--- src/rtl/pc_npc_ctrl_pkg.sv ---
// Shared definitions for the fetch-side PC/nPC unit and its neighbours in decode
// and the condition handler.
package pc_npc_ctrl_pkg;

    localparam int unsigned PC_W         = 32;
    localparam logic [31:0] RESET_PC_DEF = 32'h0000_0000;
    localparam int unsigned INC_DEF      = 4;

    // Condition field value meaning "branch always"
    localparam logic [3:0]  COND_ALWAYS  = 4'b1000;

    typedef enum logic {
        ST_RUN     = 1'b0,
        ST_HOLD_SQ = 1'b1
    } pc_state_e;

    function automatic logic is_cond_always(input logic [3:0] cond);
        return cond == COND_ALWAYS;
    endfunction

endpackage

--- src/rtl/pc_npc_ctrl_pc_pair.sv ---
// PC/nPC register pair: advances on adv, loading a trap vector, a branch
// target or the sequential successor.
module pc_pair_reg
    import pc_npc_ctrl_pkg::*;
#(
    parameter int unsigned  W        = PC_W,
    parameter logic [W-1:0] RESET_PC = W'(RESET_PC_DEF),
    parameter int unsigned  INC      = INC_DEF
) (
    input  logic         clk,
    input  logic         reset,
    input  logic         adv,
    input  logic         load_vec,
    input  logic [W-1:0] vec,
    input  logic         load_tgt,
    input  logic [W-1:0] tgt,
    output logic [W-1:0] pc,
    output logic [W-1:0] npc
);

    localparam logic [W-1:0] INC_W = W'(INC);

    logic [W-1:0] pc_q, pc_d;
    logic [W-1:0] npc_q, npc_d;

    always_comb begin
        pc_d  = pc_q;
        npc_d = npc_q;
        if (adv) begin
            if (load_vec) begin
                pc_d  = vec;
                npc_d = vec + INC_W;
            end else begin
                pc_d  = npc_q;
                npc_d = load_tgt ? tgt : npc_q + INC_W;
            end
        end
    end

    always_ff @(posedge clk) begin
        if (reset) begin
            pc_q  <= RESET_PC;
            npc_q <= RESET_PC + INC_W;
        end else begin
            pc_q  <= pc_d;
            npc_q <= npc_d;
        end
    end

    assign pc  = pc_q;
    assign npc = npc_q;

endmodule

--- src/rtl/pc_npc_ctrl.sv ---
// Delayed-branch PC/nPC controller: branch/jump redirect, delay-slot annul
// squash, trap redirect, and squash/trap pending across pipeline stalls.
module pc_npc_ctrl
    import pc_npc_ctrl_pkg::*;
#(
    parameter int unsigned  W        = PC_W,
    parameter logic [W-1:0] RESET_PC = W'(RESET_PC_DEF),
    parameter int unsigned  INC      = INC_DEF
) (
    input  logic         clk,
    input  logic         reset,
    input  logic         le,
    input  logic         id_valid,
    input  logic         id_is_branch,
    input  logic         id_is_jump,
    input  logic         id_annul,
    input  logic         id_cond_always,
    input  logic         br_taken,
    input  logic [W-1:0] br_target,
    input  logic [W-1:0] jmp_target,
    input  logic         trap_req,
    input  logic [W-1:0] trap_vector,
    output logic [W-1:0] pc,
    output logic [W-1:0] npc,
    output logic         squash_if,
    output logic         squash_id,
    output logic         redirect
);

    logic         take;
    logic         annul_ds;
    logic [W-1:0] target;

    pc_state_e    state_q, state_d;
    logic         annul_pend_q, annul_pend_d;
    logic         trap_pend_q, trap_pend_d;
    logic [W-1:0] trap_vec_q, trap_vec_d;

    logic         do_trap;
    logic         do_take;
    logic         sq_if;
    logic         sq_id;
    logic [W-1:0] trap_addr;

    always_comb begin
        take     = id_valid & ((id_is_branch & br_taken) | id_is_jump);
        annul_ds = id_valid & id_is_branch & ~id_is_jump & id_annul
                   & (~br_taken | id_cond_always);
        target   = id_is_jump ? jmp_target : br_target;
    end

    always_comb begin
        state_d      = state_q;
        annul_pend_d = annul_pend_q;
        trap_pend_d  = trap_pend_q;
        trap_vec_d   = trap_vec_q;
        do_trap      = 1'b0;
        do_take      = 1'b0;
        sq_if        = 1'b0;
        sq_id        = 1'b0;
        trap_addr    = trap_vector;

        if (le) begin
            state_d      = ST_RUN;
            annul_pend_d = 1'b0;
            trap_pend_d  = 1'b0;
            if (trap_req) begin
                do_trap = 1'b1;
            end else if (state_q == ST_HOLD_SQ) begin
                // Resuming from a stall: only the latched event acts, live ID is ignored
                if (trap_pend_q) begin
                    do_trap   = 1'b1;
                    trap_addr = trap_vec_q;
                end else begin
                    sq_if = annul_pend_q;
                end
            end else begin
                do_take = take;
                sq_if   = annul_ds;
            end
            if (do_trap) begin
                sq_if = 1'b1;
                sq_id = 1'b1;
            end
        end else begin
            if (trap_req) begin
                state_d      = ST_HOLD_SQ;
                trap_pend_d  = 1'b1;
                trap_vec_d   = trap_vector;
                annul_pend_d = 1'b0;
            end else if (annul_ds && !trap_pend_q) begin
                state_d      = ST_HOLD_SQ;
                annul_pend_d = 1'b1;
            end
        end
    end

    always_ff @(posedge clk) begin
        if (reset) begin
            state_q      <= ST_RUN;
            annul_pend_q <= 1'b0;
            trap_pend_q  <= 1'b0;
            trap_vec_q   <= '0;
        end else begin
            state_q      <= state_d;
            annul_pend_q <= annul_pend_d;
            trap_pend_q  <= trap_pend_d;
            trap_vec_q   <= trap_vec_d;
        end
    end

    always_comb begin
        squash_if = sq_if & ~reset;
        squash_id = sq_id & ~reset;
        redirect  = (do_trap | do_take) & ~reset;
    end

    pc_pair_reg #(
        .W        (W),
        .RESET_PC (RESET_PC),
        .INC      (INC)
    ) u_pc_pair (
        .clk      (clk),
        .reset    (reset),
        .adv      (le),
        .load_vec (do_trap),
        .vec      (trap_addr),
        .load_tgt (do_take),
        .tgt      (target),
        .pc       (pc),
        .npc      (npc)
    );

endmodule

--- config.mk ---
export PLATFORM = asap7
export DESIGN_NAME = pc_npc_ctrl
export DESIGN_NICKNAME = d
export VERILOG_FILES = /design/src/rtl/pc_npc_ctrl_pkg.sv /design/src/rtl/pc_npc_ctrl_pc_pair.sv /design/src/rtl/pc_npc_ctrl.sv
export SDC_FILE = /design/constraint.sdc
export NUM_CORES = 1
export LEC_CHECK = 0
export BUFFER_PORTS_ARGS = -buffer_cell BUFx4_ASAP7_75t_R
export CORE_MARGIN = 1
export CORE_UTILIZATION = 55
export CORNER = BC
export DETAILED_ROUTE_END_ITERATION = 10
export PLACE_DENSITY = 0.82
export SYNTH_ARGS = -nofsm -noshare
export SYNTH_HDL_FRONTEND = slang
export SYNTH_HIERARCHICAL = 1
export SYNTH_MINIMUM_KEEP_SIZE = 0
export SYNTH_SLANG_ARGS = --single-unit
--- constraint.sdc ---
# times in ps, capacitances in fF
create_clock -name clk -period 1050 [get_ports clk]
set_input_delay 210 -clock clk [delete_from_list [all_inputs] [get_ports clk]]
set_output_delay 210 -clock clk [all_outputs]
set_load 5 [all_outputs]
==> metrics.yaml, run 1 <==
run_status:
  outcome: "finished, final reports clean"
layout:
  multi_input_area_um2: 61.5
  fillers: 942
  final-seq-area_um2: 28.9
  fin_util_pct: 65.5
  layout-area-overhead-vs-synth_pct: 16.4
  finish.net_count: 1040
  post_route_cells_drive_above_1_share_pct: 43.4
  n_antenna_cell: 0
setup_path:
  critical-path-top-cell-by-count: "BUFx4_ASAP7_75t_R"
  r2r-end: "u_pc_pair/npc[30]"
  crit_path_max_fanout: 42
  worstPathArrival_ps: 461
  critPathCaptureType: "output pin"
  worstSetupEndpoint: "redirect"
  worstSetupPathType: "in -> out"
  worst_path_dominant_cell_family: "buffers and inverters"
  crit_slowest_cell: "INVx1_ASAP7_75t_R"
  worstSetupStartpointType: "input pin"
  r2r_cells: 9
  ordered_cell_list_for_the_critical_path: "BUFx4 > INVx1 > OA211x2 > AO21x1 > BUFx4"
  critical_path_depth: 5
  worst-endpoint-required_ps: 840
  critPathBufInv: 3
  worstReg2RegStart: "state_q"
  cp-startpoint: "reset"
  largest_incremental_delay_on_the_critical_path_ps: 82
  worst-r2r-setup-slack_ps: 647
routing:
  routed_via_density: 7.83
  detail_route.first_pass.iterations: 4
  first_iter_violations: 261
  vias: 8084
  detail_routed_net_length_per_standard_cell_um: 2.31
  post-route-drc-count: 0
  route.antenna.remaining_nets: 0
  detail_route.wirelength_um: 2390
power:
  total_power_w: 0.000344
  max_vdd_drop_mv: 0.831
  leakagePower_nw: 69.5
  power_density_nw_per_um2: 2970
floorplan:
  core-area_um2: 177
  floorplan.die.width_um: 15.5
  initial_utilization_pct: 56.2
  floorplan.die_area_um2: 239
  top_level_ports: 173
  row_count: 49
  dieHeight_um: 15.5
sta:
  totalNegativeSetupSlack_ps: 0
  timing.fmax_mhz: 1490
  final-hold-violation-count: 0
  finalCritPeriodShare_pct: 63.9
  timing_worst_slew_pin_value_ps: 203
  slew_viol_final: 0
  finalClockSkew_ps: 3.22
  postLayoutSetupSlackWorst_ps: 379
  finalSetupViolCount: 0
  rsz_0062_raised_after_global_routing: "no"
  timing.hold.ws_ps: 41.9
  min_period_ps: 671
  timing.max_slew.rel_slack_pct: 36.7
cts:
  cts_setup_buffers: 0
  cts.path.max_buffers: 2
  clk_root_buffer_cell: "BUFx4_ASAP7_75t_R"
  tritoncts_num_sinks: 99
  cts_max_level: 3
  path_clk_slew_ps: 20
  clock_latency_ps: 50
  tritoncts: "done"
  cts.hold.buffers_added: 0
  post_cts.resized_instances: 0
  cts_made_buffers: 9
placed_design:
  place.gp.congestion: 0.581
  hpwl_um: 1760
  port_buffers: 172
  preCtsSetupSlack_ps: 405
logic_synthesis:
  synth_top_area_share_pct: 29.0
  mappedNetlistNets: 918
  async_reset_ff_share_pct: 0
  synth-seq-cells: 99
  synth_warnings: 33
  syn_avg_cell_area_um2: 0.123
  synth_largest_area_cell: "DFFHQNx1_ASAP7_75t_R"
  synthMostInstantiatedCell: "DFFHQNx1_ASAP7_75t_R"
  synth.yosys.seq_area_share_pct: 29.0
  netlist-cell-type-count: 36
  synth.cell_area_um2: 99.7
  ys_top_cells_by_count: "DFFHQNx1_ASAP7_75t_R (99), OA211x2_ASAP7_75t_R (82), INVx1_ASAP7_75t_R (80)"
  ys_dominant_reg_cell: "DFFHQNx1_ASAP7_75t_R"
  post_synth_inst_count: 812
  yosys-top-cells-area: "DFFHQNx1_ASAP7_75t_R (29%), OA211x2_ASAP7_75t_R (9.6%), NAND2x1_ASAP7_75t_R (6.9%)"
global_routing:
  grt_pass1_wl_um: 3760
  grt_remaining_overflow: 0
  grt_max_degree: 76
  first_global_vias: 7257
  globalRouteTotalUtil_pct: 12.0
job:
  timing.max_cap.violations: 0
min_path:
  hold_path.class: "reg -> reg"
## metal layers
layer / vias to the layer above / global-route usage (%) / share of wire, % / wire length [µm]
M7: - / 0 / 0 / 0
M6: 0 / 0 / 0 / 0
M5: 0 / 3.69 / 4.1 / 99
M4: 114 / 3.95 / 14 / 330
M3: 628 / 21.1 / 44 / 1050
M2: 4213 / 30.5 / 38 / 910
M1: 3129 / - / - / -
## state kept, by name, summed over array words and instances (netlist names)
register and flops:
u_pc_pair/pc 32, annul_pend_q 1, trap_pend_q 1, u_pc_pair/npc 32
state_q 1, trap_vec_q 32
## worst min path at each step
stage,startpoint,endpoint,slack [ps],depth (start not counted)
finish,u_pc_pair/pc[19],u_pc_pair/pc[19],42,1
global route,u_pc_pair/pc[19],u_pc_pair/pc[19],43,1
CTS,u_pc_pair/pc[29],u_pc_pair/pc[29],42,1
detailed placement,u_pc_pair/pc[8],u_pc_pair/pc[8],41,1
global placement,u_pc_pair/pc[21],u_pc_pair/pc[21],42,1
floorplan,u_pc_pair/pc[2],u_pc_pair/pc[2],40,1
## metrics by stage
stage | area, µm² | instances
3_3_place_gp | 115 | 1021
3_5_place_dp | 115 | 1021
2_1_floorplan | 99.7 | 812
5_1_grt | 116 | 1033
6_report | 116 | 1033
4_1_cts | 116 | 1033
## worst register-to-register path, stage delays in order (launching register included)
cell and delay, ps:
DFFHQNx1_ASAP7_75t_R 55, OR4x2_ASAP7_75t_R 112, NOR2x1_ASAP7_75t_R 23, AO21x2_ASAP7_75t_R 22
AND5x1_ASAP7_75t_R 55, AND2x2_ASAP7_75t_R 36, AND4x1_ASAP7_75t_R 27, XOR2x2_ASAP7_75t_R 25
AO221x1_ASAP7_75t_R 20, OA211x2_ASAP7_75t_R 20
## placed cells by master, fill, tap and decap left out, types with 5 or more instances in the layout
cell | synthesis | final
AND2x2_ASAP7_75t_R | 42 | 42
AND3x1_ASAP7_75t_R | 24 | 24
AND4x1_ASAP7_75t_R | 20 | 20
AND5x1_ASAP7_75t_R | 6 | 6
AO21x1_ASAP7_75t_R | 64 | 64
AO21x2_ASAP7_75t_R | 30 | 30
AO221x1_ASAP7_75t_R | 24 | 24
AOI211x1_ASAP7_75t_R | 32 | 32
AOI21x1_ASAP7_75t_R | 7 | 7
BUFx4_ASAP7_75t_R | 0 | 181
DFFHQNx1_ASAP7_75t_R | 99 | 99
INVx1_ASAP7_75t_R | 80 | 80
NAND2x1_ASAP7_75t_R | 79 | 79
NOR2x1_ASAP7_75t_R | 40 | 40
OA211x2_ASAP7_75t_R | 82 | 82
OA21x2_ASAP7_75t_R | 23 | 23
OAI21x1_ASAP7_75t_R | 10 | 10
OR2x2_ASAP7_75t_R | 6 | 6
OR3x1_ASAP7_75t_R | 16 | 16
OR4x1_ASAP7_75t_R | 10 | 9
OR5x1_ASAP7_75t_R | 5 | 5
XNOR2x2_ASAP7_75t_R | 7 | 7
XOR2x2_ASAP7_75t_R | 22 | 22
## layout make-up
type / count / share of cell area, %
inverter: 81 / 3.09
sequential: 99 / 24.9
multi-input combinational: 568 / 53.1
tap: 98 / 2.46
timing repair buffer: 175 / 15.4
clock buffer: 12 / 1.12
## where the power goes
group,leakage [nW],internal [W],switching [W]
registers,16.0,0.000153,0.0000106
clock network,1.00,0.0000295,0.0000446
logic,52.6,0.0000566,0.0000500
## cell families after synthesis
kind of cell	Yosys count	synth area share [%]
AOI/OAI and AO/OA	283	33.4
and+or+nand+nor	252	23.0
buffers and inverters	145	9.29
DFF	99	29.0
xor gates and xnor gates	33	5.37
(Power assumes the default switching activity.)
==> run 2, diff against run 1 <==
- ABC_AREA: unset -> 1
- CORE_UTILIZATION: 55 -> 52
- PLACE_DENSITY: 0.82 -> 0.8
- clock period: 1050 -> 590 ps (I/O delays scaled with it)
==> run 2 against run 1 <==
Critical path depth rose by 10. Critical endpoint is now u_pc_pair/npc[30]. Via count rose by 13%. Largest cell class unchanged. Sequential cell count did not move. Largest power group unchanged.
==> metrics.yaml, run 2 <==
run_status:
  outcome: "finished, final reports clean"
routing:
  first_iter_violations: 188
  route.antenna.remaining_nets: 0
  routed_via_density: 7.17
  detail_route.first_pass.iterations: 4
  post-route-drc-count: 0
  detail_route.wirelength_um: 2810
  vias: 9163
  m4_length_um: 326
  wl_m3_um: 1300
  detail_routed_net_length_per_standard_cell_um: 2.20
  drt_m2_wl_um: 1060
logic_synthesis:
  netlist-cell-type-count: 36
  synth_top_area_share_pct: 25.0
  ys_top_cells_by_count: "AO21x1_ASAP7_75t_R (131), NOR2x1_ASAP7_75t_R (120), OA21x2_ASAP7_75t_R (107)"
  synth_warnings: 33
  synth_largest_area_cell: "DFFHQNx1_ASAP7_75t_R"
  async_reset_ff_share_pct: 0
  synth.yosys.seq_area_share_pct: 25.0
  synthMostInstantiatedCell: "AO21x1_ASAP7_75t_R"
  yosys-top-cells-area: "DFFHQNx1_ASAP7_75t_R (25%), AOI21x1_ASAP7_75t_R (10%), AO21x1_ASAP7_75t_R (9.9%)"
  post_synth_inst_count: 1031
  synth.cell_area_um2: 116
  mappedNetlistNets: 1137
  synth-seq-cells: 99
  syn_avg_cell_area_um2: 0.112
  ys_dominant_reg_cell: "DFFHQNx1_ASAP7_75t_R"
layout:
  layout-area-overhead-vs-synth_pct: 16.7
  final-seq-area_um2: 28.9
  fillers: 1247
  final_common_cell: "BUFx4_ASAP7_75t_R"
  layout.cells.most_common_list: "BUFx4_ASAP7_75t_R (181), AO21x1_ASAP7_75t_R (131), NOR2x1_ASAP7_75t_R (120)"
  post_route_cells_drive_above_1_share_pct: 39.2
  multi_input_area_um2: 77.3
  n_antenna_cell: 0
  post_layout_nonfiller_instances: 1278
  finish.net_count: 1271
floorplan:
  top_level_ports: 173
  floorplan.die_area_um2: 286
  floorplan.die.width_um: 16.9
  dieHeight_um: 16.9
  initial_utilization_pct: 53.4
  core-area_um2: 217
  row_count: 54
setup_path:
  worstSetupPathType: "in -> reg"
  worstSetupStartpointType: "input pin"
  critical-path-top-cell-by-count: "NAND2x1_ASAP7_75t_R"
  worstPathArrival_ps: 440
  largest_incremental_delay_on_the_critical_path_ps: 52
  ordered_cell_list_for_the_critical_path: "BUFx4 > INVx3 > NOR2x2 > NAND2x2 > BUFx3 > NOR2x1 > AO21x2 > NAND2x1 > NOR2x1 > NAND2x1 > NOR2x1 > NAND2x1 > XOR2x1 > NAND2x1 > AOI21x1"
  critPathBufInv: 3
  worst-endpoint-required_ps: 631
  crit_path_max_fanout: 48
  worstReg2RegStart: "state_q"
  crit_slowest_cell: "NAND2x2_ASAP7_75t_R"
  cp-startpoint: "le"
  worst_path_dominant_cell_family: "simple AND/OR/NAND/NOR gates"
  critPathCaptureType: "flop"
cts:
  cts_made_buffers: 9
  clock_latency_ps: 50
  cts_max_level: 3
  clk_root_buffer_cell: "BUFx4_ASAP7_75t_R"
  tritoncts: "done"
  post_cts.resized_instances: 0
  tritoncts_num_sinks: 99
  path_clk_slew_ps: 22
  cts.hold.buffers_added: 0
  cts_setup_buffers: 0
  cts.path.max_buffers: 2
placed_design:
  hpwl_um: 2240
  place.gp.congestion: 0.636
  port_buffers: 172
  numPlacedInstances: 1262
sta:
  finalClockSkew_ps: 3.74
  timing_worst_slew_pin_value_ps: 242
  final-hold-violation-count: 0
  timing.hold.ws_ps: 36.8
  timing.fmax_mhz: 2510
  finalSetupViolCount: 0
  finalCritPeriodShare_pct: 67.6
  slew_viol_final: 0
  rsz_0062_raised_after_global_routing: "no"
  min_period_ps: 399
  timing.max_slew.rel_slack_pct: 24.3
  totalNegativeSetupSlack_ps: 0
min_path:
  hold_path.class: "reg -> reg"
  holdCritStartpoint: "annul_pend_q"
power:
  max_vdd_drop_mv: 2.30
  leakagePower_nw: 80.6
  power_density_nw_per_um2: 5230
job:
  timing.max_cap.violations: 0
global_routing:
  first_global_vias: 8475
  globalRouteTotalUtil_pct: 11.8
  grt_pass1_wl_um: 4280
  grt_max_degree: 66
  grt_remaining_overflow: 0
-- run 2: cell type report --
class	count	area share [%]
Clock buffer	16	1.85
Inverter	106	3.56
Multi-Input combinational cell	769	57.3
Sequential cell	99	21.4
Tap cell	108	2.33
Timing Repair Buffer	180	13.5
-- run 2: worst paths after layout --
| kind | end | slack (ps) | cells after the start |
|---|---|---|---|
| setup / recovery | u_pc_pair/npc[30] | 191 | 15 |
| hold / removal | annul_pend_q | 37 | 1 |
| setup reg to reg | u_pc_pair/npc[30] | 251 | 13 |
| hold reg to reg | annul_pend_q | 37 | 1 |
-- run 2: power breakdown --
| part | leakage [nW] | internal (W) | switching (W) |
|---|---|---|---|
| registers | 16.0 | 0.000271 | 0.0000160 |
| clock network | 2.17 | 0.000109 | 0.0000904 |
| logic | 62.4 | 0.000107 | 0.000112 |
| total | 80.6 | 0.000487 | 0.000219 |
-- run 2: cells by family (layout without fill, tap and decap cells) --
logic type | count (synthesis) | after routing | share of synthesized area [%]
buffers and inverters | 163 | 302 | 8.15
DFF | 99 | 99 | 25.0
xor gates and xnor gates | 11 | 11 | 1.56
AOI/OAI and AO/OA | 408 | 408 | 36.4
and+or+nand+nor | 350 | 350 | 28.9
-- run 2: per-layer routing --
layer | vias up | share of wire, % | GRT usage (%)
M3 | 599 | 46 | 22.9
M1 | 3649 | - | -
M6 | 0 | 0 | 0
M4 | 130 | 12 | 2.84
M2 | 4785 | 38 | 28.5
M5 | 0 | 4.5 | 3.53
M7 | - | 0 | 0
-- run 2: per-stage QoR --
step                      total power, W  setup WS, ps  cell area [µm²]  util (%)
after floorplan                 0.000454           245              116         -
after global placement          0.000514           125              132      61.1
after detailed placement        0.000515           119              132      61.1
after CTS                       0.000706           179              135      62.3
after global routing            0.000722           175              135      62.3
final                           0.000706           191              135      62.3
==> run 3, diff against run 2 <==
- CORE_UTILIZATION: 52 -> 55
- clock period: 590 -> 400 ps (I/O delays scaled with it)
==> run 3 against run 2 <==
Final area grew 0.31%. Sequential cell count is the same. Final cell count up 0.63%. Power increased by 42%. Worst hold slack worse by 0.053 ps. First-iteration DRC count increased by 16%.
==> metrics.yaml, run 3 (synthesis results as in run 2) <==
run_status:
  outcome: "finished, final reports clean"
min_path:
  hold_path.class: "reg -> reg"
placed_design:
  place.gp.congestion: 0.605
  port_buffers: 172
  preCtsSetupSlack_ps: 54.5
  numPlacedInstances: 1270
  dpl_cell_area_um2: 133
  hpwl_um: 2260
sta:
  slew_viol_final: 0
  totalNegativeSetupSlack_ps: 0
  finalCritPeriodShare_pct: 74.5
  timing.hold.ws_ps: 36.7
  final-hold-violation-count: 0
  rsz_0062_raised_after_global_routing: "no"
  finalSetupViolCount: 0
  min_period_ps: 298
  finalClockSkew_ps: 3.52
  postLayoutSetupSlackWorst_ps: 102
  timing.fmax_mhz: 3360
  timing_worst_slew_pin_value_ps: 217
  timing.max_slew.rel_slack_pct: 32.1
floorplan:
  core-area_um2: 206
  top_level_ports: 173
  initial_utilization_pct: 56.0
  row_count: 53
  dieHeight_um: 16.5
  floorplan.die_area_um2: 272
  floorplan.die.width_um: 16.5
power:
  total_switching_power_w: 0.000324
  switching_share_pct: 32.4
  leakagePower_nw: 81.2
  intPower_w: 0.000676
  power_density_nw_per_um2: 7390
  max_vdd_drop_mv: 2.98
  clockPowerShare_pct: 25.0
  logic_pwr_share_pct: 32.6
  power.share.sequential_pct: 42.4
setup_path:
  worstSetupPathType: "in -> out"
  critical-path-top-cell-by-count: "BUFx4_ASAP7_75t_R"
  worst_path_dominant_cell_family: "buffers and inverters"
  crit_slowest_cell: "BUFx3_ASAP7_75t_R"
  critPathBufInv: 3
  worstPathArrival_ps: 218
  ordered_cell_list_for_the_critical_path: "BUFx4 > BUFx3 > NAND2x1 > OR3x1 > AOI21x1 > BUFx4"
  critPathCaptureType: "output pin"
  crit_path_max_fanout: 46
  largest_incremental_delay_on_the_critical_path_ps: 40
  worst-endpoint-required_ps: 320
  worstSetupStartpointType: "input pin"
layout:
  n_antenna_cell: 0
  layout.cells.most_common_list: "BUFx4_ASAP7_75t_R (181), AO21x1_ASAP7_75t_R (131), NOR2x1_ASAP7_75t_R (120)"
  final_common_cell: "BUFx4_ASAP7_75t_R"
  fillers: 1191
  post_layout_nonfiller_instances: 1286
  layout-area-overhead-vs-synth_pct: 17.0
  post_route_cells_drive_above_1_share_pct: 39.7
  finish.net_count: 1281
  final_design_area_no_fill_um2: 135
job:
  timing.max_cap.violations: 0
cts:
  cts.path.max_buffers: 2
  clk_root_buffer_cell: "BUFx4_ASAP7_75t_R"
  post_cts.resized_instances: 0
  clock_latency_ps: 51
  path_clk_slew_ps: 22
  tritoncts: "done"
  tritoncts_num_sinks: 99
  cts_max_level: 3
  cts_setup_buffers: 0
  cts_made_buffers: 9
  cts.hold.buffers_added: 0
global_routing:
  grt_remaining_overflow: 0
  m3_use_gr_pct: 24.7
  gr_peak_layer: "M2"
  globalRoutem4Util_pct: 3.66
  grt_max_degree: 47
  global_route.usage.m2_pct: 30.2
  globalRouteTotalUtil_pct: 12.7
  grt_pass1_wl_um: 4360
  first_global_vias: 8651
routing:
  detail_route.wirelength_um: 2820
  drt_m2_wl_um: 1050
  first_iter_violations: 219
  m4_length_um: 326
  routed_via_density: 7.26
  wl_m3_um: 1320
  route.antenna.remaining_nets: 0
  post-route-drc-count: 0
  detail_routed_net_length_per_standard_cell_um: 2.19
  detail_route.first_pass.iterations: 4
  vias: 9341
## run 3: changes by cell type in the layout (fill, tap and decap cells not counted), sizes merged
| cell | before | now |
|---|---|---|
| BUF | 196 | 204 |
| INV | 106 | 108 |
## run 3: final cells by class
| cell class | count | area, µm² | area share [%] |
|---|---|---|---|
| Multi-Input combinational cell | 769 | 77.3 | 57.1 |
| Sequential cell | 99 | 28.9 | 21.3 |
| Timing Repair Buffer | 190 | 19.2 | 14.2 |
| Inverter | 106 | 4.80 | 3.55 |
| Tap cell | 106 | 3.09 | 2.28 |
| Clock buffer | 14 | 1.81 | 1.34 |
| Clock inverter | 2 | 0.175 | 0.129 |
## run 3: power groups by stage
stage | clock (W) | combinational (W) | sequential (W)
after floorplan | 0 | 0.000234 | 0.000435
after global placement | 0 | 0.000323 | 0.000437
after detailed placement | 0 | 0.000324 | 0.000438
after CTS | 0.000252 | 0.000325 | 0.000423
after global routing | 0.000261 | 0.000337 | 0.000425
final | 0.000250 | 0.000326 | 0.000424
## run 3: metrics by stage
step | total power, W | util (%)
after floorplan | 0.000669 | -
final | 0.00100 | 65.6
after detailed placement | 0.000762 | 64.6
after global placement | 0.000760 | 64.6
after CTS | 0.00100 | 65.6
after global routing | 0.00102 | 65.6
## run 3: metal layers
layer	vias up	part of all wire (%)
M6	0	0
M2	4933	37
M7	-	0
M3	610	47
M4	130	12
M1	3668	-
M5	0	4.3
## run 3: path summary, 6_finish.rpt
kind                start                end  slack, ps  depth (start not counted)
min reg2reg  annul_pend_q       annul_pend_q         37                          1
max                    le           redirect        102                          6
min          annul_pend_q       annul_pend_q         37                          1
max reg2reg       state_q  u_pc_pair/npc[18]        104                         13
